`src/rtl/mux_select_serializer.sv`:
```
// Word-to-serial sequencer: latches a WIDTH-bit word on a valid/ready handshake and
// walks a select counter across it, presenting one bit per accepted step.
module mux_select_serializer #(
  parameter int WIDTH     = 16,
  parameter int SEL_W     = 4,
  parameter int MSB_FIRST = 0
) (
  input  logic             clk,
  input  logic             reset,
  input  logic             load_valid,
  output logic             load_ready,
  input  logic [WIDTH-1:0] data_in,
  input  logic             step,
  output logic [SEL_W-1:0] sel,
  output logic             ser_out,
  output logic             ser_valid,
  output logic             last,
  output logic             busy
);

  typedef enum logic {
    ST_IDLE,
    ST_SHIFT
  } state_t;

  // WIDTH == 2**SEL_W, so the end index is simply the bitwise complement of the start.
  localparam logic [SEL_W-1:0] LP_START = (MSB_FIRST != 0) ? {SEL_W{1'b1}} : {SEL_W{1'b0}};
  localparam logic [SEL_W-1:0] LP_END   = ~LP_START;

  state_t           r_state;
  logic [WIDTH-1:0] r_word;
  logic [SEL_W-1:0] r_sel;
  logic             r_valid;
  logic             r_last;

  logic [SEL_W-1:0] w_sel_next;
  logic             w_done;
  logic             w_load;

  assign w_sel_next = (MSB_FIRST != 0) ? r_sel - SEL_W'(1) : r_sel + SEL_W'(1);
  assign w_done     = (r_state == ST_SHIFT) && r_last && step;
  // Ready depends on step combinationally so a new word can follow the last bit with no bubble.
  assign load_ready = !reset && ((r_state == ST_IDLE) || w_done);
  assign w_load     = load_valid && load_ready;

  // NOTE: every register here uses <= so all updates see the pre-edge values of r_sel/r_last.
  always_ff @(posedge clk) begin
    if (reset) begin
      r_state <= ST_IDLE;
      r_word  <= '0;
      r_sel   <= LP_START;
      r_valid <= 1'b0;
      r_last  <= 1'b0;
    end else if (w_load) begin
      r_state <= ST_SHIFT;
      r_word  <= data_in;
      r_sel   <= LP_START;
      r_valid <= 1'b1;
      r_last  <= (LP_START == LP_END);
    end else if (w_done) begin
      r_state <= ST_IDLE;
      r_valid <= 1'b0;
      r_last  <= 1'b0;
    end else if ((r_state == ST_SHIFT) && step) begin
      r_sel  <= w_sel_next;
      r_last <= (w_sel_next == LP_END);
    end
  end

  assign sel       = r_sel;
  assign ser_out   = r_word[r_sel];
  assign ser_valid = r_valid;
  assign last      = r_last;
  assign busy      = (r_state == ST_SHIFT);

endmodule

```
`config.mk`:
```
export PLATFORM = ihp-sg13g2
export DESIGN_NAME = mux_select_serializer
export DESIGN_NICKNAME = d
export VERILOG_FILES = /design/src/rtl/mux_select_serializer.sv
export SDC_FILE = /design/constraint.sdc
export NUM_CORES = 1
export LEC_CHECK = 0
export BUFFER_PORTS_ARGS = -buffer_cell sg13g2_buf_2
export CORE_MARGIN = 18
export CORE_UTILIZATION = 40
export CTS_CLUSTER_SIZE = 5
export DETAILED_ROUTE_END_ITERATION = 6
export PLACE_DENSITY = 0.65
export SKIP_CTS_REPAIR_TIMING = 1
export SLEW_MARGIN = 5
export SYNTH_ARGS = -nofsm -noshare
export SYNTH_HDL_FRONTEND = slang
export SYNTH_SLANG_ARGS = --single-unit
```
`constraint.sdc`:
```
create_clock -name clk -period 0.9 [get_ports clk]
set_input_delay 0.09 -clock clk [delete_from_list [all_inputs] [get_ports clk]]
set_output_delay 0.09 -clock clk [all_outputs]
set_load 0.005 [all_outputs]
```
# --- Word level (Yosys, flattened, before mapping) ---
# Cells that the tools add are included.
classes:
  div_mod_pow: 0
  eq_ne: 1
  add_sub_neg: 1
  shift: 0
  n_reduce_logical: 11
  multipliers: 0
  n_mux: 4
  bitwise_logic: 2
  magnitude_cmp: 1
ops:
  columns: ["op", "count"]
  rows:
  - ["1-bit logical AND", 5]
  - ["4-bit by 5-bit < comparator with 1-bit output, second input constant", 1]
  - ["4-bit by 1-bit adder with 4-bit output, second input constant", 1]
  - ["1-bit binary-select mux with 4-bit select", 1]
  - ["4-bit equality test, second input constant", 1]
  - ["1-bit 2-to-1 mux", 3]
  - ["3-bit OR reduction", 1]
  - ["1-bit NOT", 2]
  - ["2-bit AND reduction", 1]
  - ["2-bit nonzero test", 1]
  - ["2-bit OR reduction", 1]
  - ["1-bit logical NOT", 1]
  - ["1-bit logical OR", 1]
totals:
  mem_bits_ro: 0
  reg_bits: 22
  in_bits: 20
  memories: 0
  mem_bits_rw: 0
  latchBits: 0

# --- Logic depth before layout (Yosys ltp) ---
# Gate-level depths: netlist of run 1.
depth:
  ltp_word: 6
  depth_mapped: 5

# --- Worst setup path after synthesis of run 1 ---
# OpenSTA, ideal clock, no wires.
synth_timing:
  path_kind: "reg2reg"
  from: "register ser_valid (netlist name)"
  to: "register r_sel[2] (netlist: sel[2])"
  required_time_ns: 0.770
  arrival_time_ns: 0.760
  stages_incl_launch_ff: 5
  slack_ns: 0.010
  path_cell_list: "dfrbpq_1 nor2b_1 nand4_1 xor2_1 nor3_1"
synth_lines:
  columns: ["element", "line", "text"]
  rows:
  - ["end signal: assignment", "65", "r_sel <= w_sel_next;"]
  - ["end: declaration", "32", "logic [SEL_W-1:0] r_sel;"]

# --- Final worst setup path of run 1 ---
layout_timing:
  from: "register r_sel[0] (netlist: sel[0])"
  to: "output ser_out"
layout_via:
  elab_chain_cells: 2
layout_lines:
  columns: ["element", "line", "text"]
  rows:
  - ["1-bit binary-select mux with 4-bit select", "71", "assign ser_out = r_word[r_sel];"]
  - ["1-bit 2-to-1 mux (not written as such)", "71", null]
  - ["end: declaration", "15", "output logic ser_out,"]
# Every way passes these cells. The select of a mux whose other input is x is not followed.

==> impl_metrics.py, run 1 <==
metrics = {
    "logic_synthesis": {
        "yosysMostFrequentCell": "dfrbpq_1",
        "netlist.area_leader.share": 0.522,
        "synth_area_um2": 2070,
        "ys_seq_elements": 22,
        "synth_area_leaders": "dfrbpq_1 52%, mux2_1 15%, mux4_1 9.2%",
        "synthTopCellsByCount": "22 x dfrbpq_1, 18 x nor2b_1, 17 x mux2_1",
        "yosysUniqueCellTypes": 20,
        "yosys_warnings": 1,
        "syn_area_per_cell_um2": 21.8,
        "yosys.area.top_type": "dfrbpq_1",
        "ys_seq_area_frac": 0.522,
        "syn-instance-count": 95,
        "ys.flop_type": "dfrbpq_1",
    },
    "finish": {
        "stdcell_count": 163,
        "multiInputGateArea_um2": 940,
        "diodes": 0,
        "fin_nets": 183,
        "syn2layout_area_growth_pct": 31.1,
        "fill_cells": 281,
        "seqCellArea_um2": 1080,
        "post-route-util": 0.557,
        "layout-drive-gt1-share": 0.301,
    },
    "route": {
        "routed_wl_um": 3710,
        "route.detailed.drc": 0,
        "num_vias": 797,
        "dr.pass1.iters": 4,
        "viasPerCell": 4.89,
        "drt_first_iter_violations": 66,
        "ant_nets": 0,
        "wire_per_inst_um": 22.8,
    },
    "global_routing": {
        "grt_pass1_wl_um": 5500,
        "grt_max_degree": 9,
        "antenna_found_initial": 0,
        "grt_usage": 0.0465,
        "overflow": 0,
        "first_global_vias": 847,
    },
    "pwr": {
        "pwr-share-comb": 0.102,
        "p_sw_w": 0.000316,
        "ir_drop_v": 0.00848,
        "pwr-share-seq": 0.691,
        "switching_share": 0.154,
        "internal_power_w": 0.00173,
        "power_w": 0.00205,
        "power.density_nw_per_um2": 755,
        "clock_power_share": 0.208,
        "power_leakage_nw": 147,
    },
    "setup_path": {
        "criticalPathCategory": "reg2out",
        "cpPeakStageDelay_ns": 0.25,
        "cp_slowest_cell": "dfrbpq_2",
        "required_ns": 0.81,
        "arrival_ns": 0.97,
        "cp_top_family": "multiplexers",
        "cp-end-kind": "output port",
        "start_kind": "flip-flop",
        "crit_top_cell": "mux4_1",
        "cp_cell_sequence": "mux4_1 > mux4_1 > buf_2",
        "crit_fanout": 5,
        "cp_num_buf_inv": 1,
    },
    "clock_tree": {
        "clockBufferDepth": 2,
        "cts_sinks": 22,
        "cts.clk_slew.worst_paths_ns": 0.05,
        "cts_tree": "built",
        "cts_root_buffer": "buf_4",
        "clk_latency_ns": 0.19,
        "htree_num_levels": 2,
        "cts_made_buffers": 5,
    },
    "floorplanning": {
        "dieArea_um2": 11600,
        "die_h_um": 108,
        "taps": 0,
        "core_um2": 4870,
        "die_x_um": 108,
        "row_count": 18,
        "ios": 29,
        "initial_core_util": 0.425,
    },
    "place": {
        "dp_cells": 153,
        "gp_congestion": 0.473,
        "dpl_worst_slack_ns": -0.0259,
        "hpwl_um": 3020,
        "portBuffers": 28,
    },
    "sta": {
        "finalSetupViolations": 1,
        "relSlewSlack": 0.931,
        "fin_ws_ns": -0.158,
        "period_needed_ns": 1.06,
        "period_share": 1.18,
        "max_freq_mhz": 946,
        "drv_fanout": 0,
        "grt_setup_unrepaired": "true",
        "worst_pin_slew_ns": 0.174,
        "final-hold-violation-count": 0,
        "skew_ns": 0.00389,
        "maxSlewViolCount": 0,
    },
    "run": {
        "drv_cap": 0,
    },
    "outcome": {
        "violations": "negative setup slack",
        "status": "finished, violations left",
    },
    "min_path": {
        "hp-class": "in2reg",
    },
}
[sequential cells by signal, indices dropped and copies added, names as in the netlist]
name / count
ser_valid: 1
r_word: 16
last: 1
sel: 4
[metrics by stage]
stage	TNS, ns	hold slack [ns]	area, µm²
final	-0.158	0.0830	2710
after global routing	-0.362	0.0710	2710
after CTS	-0.313	0.0793	2630
after detailed placement	-0.0541	0.283	2540
after global placement	-0.00646	0.281	2540
after floorplan	0	0.185	2220
[power by group through the flow]
stage | sequential [W] | combinational (W) | clock [W]
floorplan | 0.00141 | 0.000132 | 0
detailed placement | 0.00143 | 0.000195 | 0
global route | 0.00142 | 0.000227 | 0.000471
global placement | 0.00142 | 0.000191 | 0
finish | 0.00141 | 0.000208 | 0.000425
CTS | 0.00141 | 0.000196 | 0.000438
[cell type report]
| type | instances | area share |
|---|---|---|
| inverters | 1 | 0.00201 |
| clock buffers | 5 | 0.0268 |
| multi-input cells | 65 | 0.347 |
| tie cells | 22 | 0.0589 |
| clock inverters | 2 | 0.00402 |
| flip-flops and latches | 22 | 0.400 |
| repair buffers | 46 | 0.161 |
[routing by layer]
| layer | vias to the layer above | track usage | wire, µm |
|---|---|---|---|
| Metal1 | 469 | - | - |
| Metal2 | 324 | 0.128 | 2180 |
| Metal3 | 4 | 0.0656 | 1510 |
| Metal4 | 0 | 0 | 10 |
| Metal5 | - | 0 | 0 |
[cell families (layout without fill, tap and decap cells)]
kind of cell              Yosys count  in the layout  synth area share
and+or+nand+nor                    36             36             0.159
muxes                              22             22             0.241
buffers and inverters               7             54            0.0334
xor gates and xnor gates            3              3            0.0211
other                               1             22           0.00351
DFF                                22             22             0.522
AOI/OAI and AO/OA                   4              4            0.0202
[path summary, 6_finish.rpt]
check	from	end	slack, ns	cells after the start
max	sel[0]$_SDFFE_PP0P_	ser_out	-0.16	3
min	data_in[11]	r_word[11]$_SDFFE_PP0P_	0.08	2
max reg2reg	sel[0]$_SDFFE_PP0P_	sel[3]$_SDFFE_PP0P_	0.02	5
min reg2reg	ser_valid$_SDFFE_PP0P_	ser_valid$_SDFFE_PP0P_	0.34	2
[cell usage in the layout, fill, tap and decap left out, drive strengths merged]
| master | Yosys | final |
|---|---|---|
| nand4 | 3 | 3 |
| nand3 | 2 | 2 |
| tiehi | 1 | 22 |
| dfrbpq | 22 | 22 |
| buf | 6 | 51 |
| nor2b | 18 | 18 |
| a21oi | 4 | 4 |
| xor2 | 3 | 3 |
| inv | 1 | 3 |
| nand2 | 3 | 3 |
| nor3 | 4 | 4 |
| mux2 | 17 | 17 |
| nor2 | 3 | 3 |
| and2 | 2 | 2 |
| mux4 | 5 | 5 |
| nand2b | 1 | 1 |
Note: power is estimated with default switching activity, not from simulation.
==> run 2: changes to the inputs <==
--- a/config.mk
+++ b/config.mk
@@ -6,11 +6,11 @@
 export NUM_CORES = 1
 export LEC_CHECK = 0
 export BUFFER_PORTS_ARGS = -buffer_cell sg13g2_buf_2
-export CORE_MARGIN = 18
 export CORE_UTILIZATION = 40
 export CTS_CLUSTER_SIZE = 5
 export DETAILED_ROUTE_END_ITERATION = 6
 export PLACE_DENSITY = 0.65
+export SETUP_SLACK_MARGIN = 0.15
 export SKIP_CTS_REPAIR_TIMING = 1
 export SLEW_MARGIN = 5
 export SYNTH_ARGS = -nofsm -noshare
==> run 2 against run 1 <==
Net effect: count of clock-buffer cells in the layout did not move; the run still ends with negative setup slack unresolved; sequential power barely moved; utilization fell by 0.71 points; non-clock buffer count fell by 4; final area fell by 1.3%; highest routed layer unchanged; clock power barely moved; global-route usage rose by 0.26 points; register-to-register slack got worse by 0.08 ns; final cell count fell by 2.5%; sequential share of layout area rose by 0.58 points; setup slack got worse by 0.032 ns; first-iteration DRC count fell by 35%; largest power group unchanged.
==> impl_metrics.py, run 2 (synthesized netlist as in run 1, its figures left out) <==
metrics = {
    "place": {
        "dp_cells": 148,
        "portBuffers": 28,
        "dpl_worst_slack_ns": -0.0378,
        "gp_congestion": 0.476,
        "hpwl_um": 3010,
    },
    "sta": {
        "period_share": 1.21,
        "fin_ws_ns": -0.189,
        "maxSlewViolCount": 0,
        "finalSetupViolations": 3,
        "relSlewSlack": 0.947,
        "skew_ns": 0.00177,
        "final-hold-violation-count": 0,
        "drv_fanout": 0,
        "max_freq_mhz": 918,
        "worst_pin_slew_ns": 0.133,
        "period_needed_ns": 1.09,
        "grt_setup_unrepaired": "true",
    },
    "floorplanning": {
        "initial_core_util": 0.425,
        "row_count": 18,
        "ios": 29,
        "core_um2": 4870,
        "dieArea_um2": 11400,
        "die_h_um": 107,
        "die_x_um": 107,
        "taps": 0,
    },
    "clock_tree": {
        "cts_tree": "built",
        "cts_made_buffers": 5,
        "cts_root_buffer": "buf_4",
        "clockBufferDepth": 2,
        "clk_latency_ns": 0.19,
        "cts.clk_slew.worst_paths_ns": 0.04,
        "htree_num_levels": 2,
        "cts_sinks": 22,
    },
    "finish": {
        "regMostFlops": "r_word",
        "post-route-util": 0.550,
        "fin_nets": 179,
        "layout.cells.most_common": "buf_2",
        "syn2layout_area_growth_pct": 29.4,
        "largest_reg_flops": 16,
        "stdcell_count": 159,
        "diodes": 0,
        "layout_common_cells": "31 x buf_2, 22 x tiehi, 18 x dfrbpq_1, 17 x nor2b_1, 17 x mux2_1",
        "layout-drive-gt1-share": 0.308,
    },
    "min_path": {
        "hold_depth": 2,
        "hp-class": "in2reg",
    },
    "pwr": {
        "ir_drop_v": 0.00600,
        "power_leakage_nw": 150,
        "power.density_nw_per_um2": 765,
    },
    "route": {
        "route.detailed.drc": 0,
        "drt_first_iter_violations": 43,
        "dr.pass1.iters": 4,
        "viasPerCell": 5.08,
        "ant_nets": 0,
        "num_vias": 808,
        "routed_wl_um": 3730,
        "wire_per_inst_um": 23.5,
    },
    "outcome": {
        "violations": "negative setup slack",
        "status": "finished, violations left",
    },
    "global_routing": {
        "antenna_found_initial": 0,
        "grt_max_degree": 9,
        "first_global_vias": 918,
        "grt_usage": 0.0491,
        "overflow": 0,
        "grt_pass1_wl_um": 5770,
    },
    "setup_path": {
        "crit_fanout": 5,
        "cp_slowest_cell": "dfrbpq_2",
        "start_kind": "flip-flop",
        "r2r_cells": 5,
        "criticalPathCategory": "reg2out",
        "r2r_slack_ns": -0.06,
        "cp_cell_sequence": "mux4_1 > mux4_1 > buf_2",
        "cp-end-kind": "output port",
        "crit_top_cell": "mux4_1",
        "required_ns": 0.81,
        "arrival_ns": 1.00,
        "cpPeakStageDelay_ns": 0.27,
    },
    "run": {
        "drv_cap": 0,
    },
}
==> run 2: cell types whose count changed in the layout (fill, tap and decap cells not counted), sizes merged <==
cell / change
buf: -4
==> run 2: critical path, delay by kind of cell (launching register included) <==
| kind | cells | cell delay, ns |
|---|---|---|
| flops | 1 | 0.27 |
| mux | 2 | 0.46 |
| buf+inv | 1 | 0.08 |
==> run 2: worst paths after layout <==
path,from,end
min reg2reg,ser_valid$_SDFFE_PP0P_,ser_valid$_SDFFE_PP0P_
max,sel[0]$_SDFFE_PP0P_,ser_out
max reg2reg,sel[0]$_SDFFE_PP0P_,sel[2]$_SDFFE_PP0P_
min,data_in[2],r_word[2]$_SDFFE_PP0P_
==> run 2: power breakdown <==
part	internal (W)	switching [W]	total [W]
sequential	0.00139	0.0000238	0.00141
clock	0.000211	0.000214	0.000425
combinational	0.000135	0.0000751	0.000210
==> run 2: final cells by class <==
type	instances	area (µm²)
inverters	1	5.44
flip-flops and latches	22	1090
clock buffers	5	72.6
fillers	276	2190
repair buffers	42	425
multi-input cells	65	916
clock inverters	2	10.9
tie cells	22	160
==> run 2: routing by layer <==
layer | vias to the layer above | wire length (µm) | global-route usage
Metal1 | 462 | - | -
Metal2 | 340 | 2100 | 0.124
Metal3 | 6 | 1630 | 0.0782
Metal4 | 0 | 7 | 0
Metal5 | - | 0 | 0
==> run 2: metrics by stage <==
| stage | hold slack, ns | instance area [µm²] | TNS [ns] | total power, W |
|---|---|---|---|---|
| after floorplan | 0.185 | 2260 | 0 | 0.00155 |
| after global placement | 0.281 | 2500 | 0 | 0.00162 |
| after detailed placement | 0.283 | 2500 | -0.0527 | 0.00162 |
| after CTS | 0.0790 | 2590 | -0.312 | 0.00205 |
| after global routing | 0.0705 | 2670 | -0.486 | 0.00212 |
| final | 0.0887 | 2670 | -0.261 | 0.00205 |
==> run 3: changes to the inputs <==
--- a/config.mk
+++ b/config.mk
@@ -9,7 +9,6 @@
 export CORE_UTILIZATION = 40
 export CTS_CLUSTER_SIZE = 5
 export DETAILED_ROUTE_END_ITERATION = 6
-export PLACE_DENSITY = 0.65
 export SETUP_SLACK_MARGIN = 0.15
 export SKIP_CTS_REPAIR_TIMING = 1
 export SLEW_MARGIN = 5
==> constraint.sdc (replaced) <==
create_clock -name clk -period 1.3 [get_ports clk]
set_input_delay 0.13 -clock clk [delete_from_list [all_inputs] [get_ports clk]]
set_output_delay 0.13 -clock clk [all_outputs]
set_load 0.005 [all_outputs]
==> run 3 against run 2 <==
Net effect: the flow now finishes without violations; via count fell by 1.9%; total power is 32% lower; combinational power down 39%; count of clock-buffer cells in the layout unchanged; clock power down 30%; critical endpoint unchanged; largest cell class unchanged.
==> impl_metrics.py, run 3 (synthesized netlist as in run 1, its figures left out) <==
metrics = {
    "setup_path": {
        "r2r_slack_ns": 0.24,
        "cp-end-kind": "output port",
        "reg2reg_to": "sel[3]$_SDFFE_PP0P_",
        "arrival_ns": 1.00,
        "start_kind": "flip-flop",
        "r2r_start": "ser_valid$_SDFFE_PP0P_",
        "r2r_cells": 4,
        "required_ns": 1.17,
        "criticalPathCategory": "reg2out",
        "crit_fanout": 6,
    },
    "global_routing": {
        "overflow": 0,
        "grt_max_degree": 9,
        "grt_usage": 0.0464,
        "antenna_found_initial": 0,
        "first_global_vias": 861,
        "grt_pass1_wl_um": 5550,
    },
    "sta": {
        "final-hold-violation-count": 0,
        "period_share": 0.872,
        "maxSlewViolCount": 0,
        "drv_fanout": 0,
        "max_freq_mhz": 883,
        "fin_setup_tns_ns": 0,
        "finalSetupViolations": 0,
        "period_needed_ns": 1.13,
        "grt_setup_unrepaired": "true",
        "relSlewSlack": 0.917,
        "skew_ns": 0.00389,
        "worst_pin_slew_ns": 0.207,
    },
    "finish": {
        "layout.cells.most_common": "buf_2",
        "diodes": 0,
        "layout_common_cells": "29 x buf_2, 22 x tiehi, 21 x dfrbpq_1, 18 x nor2b_1, 17 x mux2_1",
        "regMostFlops": "r_word",
        "fin_nets": 172,
        "layout-drive-gt1-share": 0.250,
        "largest_reg_flops": 16,
        "syn2layout_area_growth_pct": 23.3,
        "fin_area_um2": 2550,
    },
    "route": {
        "viasPerCell": 5.22,
        "routed_wl_um": 3530,
        "num_vias": 793,
        "wire_per_inst_um": 23.3,
        "dr.pass1.iters": 4,
        "drt_first_iter_violations": 49,
        "ant_nets": 0,
        "route.detailed.drc": 0,
    },
    "min_path": {
        "hold_depth": 2,
        "hold_path_end": "sel[0]$_SDFFE_PP0P_",
        "min_from": "reset",
        "hp-class": "in2reg",
    },
    "place": {
        "hpwl_um": 2790,
        "gp_congestion": 0.477,
        "portBuffers": 28,
        "postPlaceCellArea_um2": 2450,
    },
    "clock_tree": {
        "clk_latency_ns": 0.19,
        "cts.clk_slew.worst_paths_ns": 0.04,
        "htree_num_levels": 2,
        "cts_made_buffers": 5,
        "cts_root_buffer": "buf_4",
        "clockBufferDepth": 2,
        "cts_tree": "built",
        "cts_sinks": 22,
    },
    "floorplanning": {
        "ios": 29,
        "taps": 0,
        "die_h_um": 107,
        "dieArea_um2": 11400,
        "row_count": 18,
        "initial_core_util": 0.425,
        "die_x_um": 107,
        "core_um2": 4870,
    },
    "pwr": {
        "ir_drop_v": 0.00239,
        "power_w": 0.00140,
        "power.density_nw_per_um2": 550,
        "power_leakage_nw": 157,
    },
    "outcome": {
        "status": "finished, final reports clean",
    },
    "run": {
        "drv_cap": 0,
    },
}
[run 3: cell count changes in the layout (fill, tap and decap cells not counted), sizes merged]
cell	delta
buf	-7
[run 3: report_power, final]
part           internal, W  switching, W
Clock             0.000146      0.000150
Sequential        0.000959     0.0000159
Combinational    0.0000804     0.0000485
Total              0.00119      0.000214
[run 3: per-layer routing]
layer | track usage | vias to the layer above | wire [µm]
Metal5 | 0 | - | 0
Metal3 | 0.0727 | 2 | 1520
Metal2 | 0.119 | 346 | 2010
Metal4 | 0 | 0 | 8
Metal1 | - | 445 | -
[run 3: layout make-up]
type	count	area (µm²)
Inverter	1	5.44
Tie cell	22	160
Clock buffer	5	72.6
Multi-Input combinational cell	65	913
Timing Repair Buffer	35	307
Sequential cell	22	1080
Clock inverter	2	10.9
Fill cell	279	2320
[run 3: how the worst max path moves through the flow]
stage | startpoint | slack, ns | to
6_report | sel[0]$_SDFFE_PP0P_ | 0.17 | ser_out
5_1_grt | sel[0]$_SDFFE_PP0P_ | 0.11 | ser_out
4_1_cts | sel[0]$_SDFFE_PP0P_ | 0.05 | ser_out
3_5_place_dp | sel[0]$_SDFFE_PP0P_ | 0.28 | ser_out
3_3_place_gp | sel[0]$_SDFFE_PP0P_ | 0.25 | ser_out
2_1_floorplan | sel[0]$_SDFFE_PP0P_ | 0.37 | ser_out
[run 3: critical path: stages (launching register included)]
cell and delay (ns):
dfrbpq_2 0.26, mux4_1 0.27, mux4_1 0.20, buf_2 0.08
[run 3: per-stage QoR]
stage	utilization	hold WS (ns)	cells	setup WS, ns
floorplan	-	0.225	116	0.374
global placement	0.504	0.310	144	0.255
detailed placement	0.504	0.300	144	0.282
CTS	0.522	0.102	151	0.0461
global route	0.523	0.104	152	0.106
finish	0.523	0.113	152	0.167
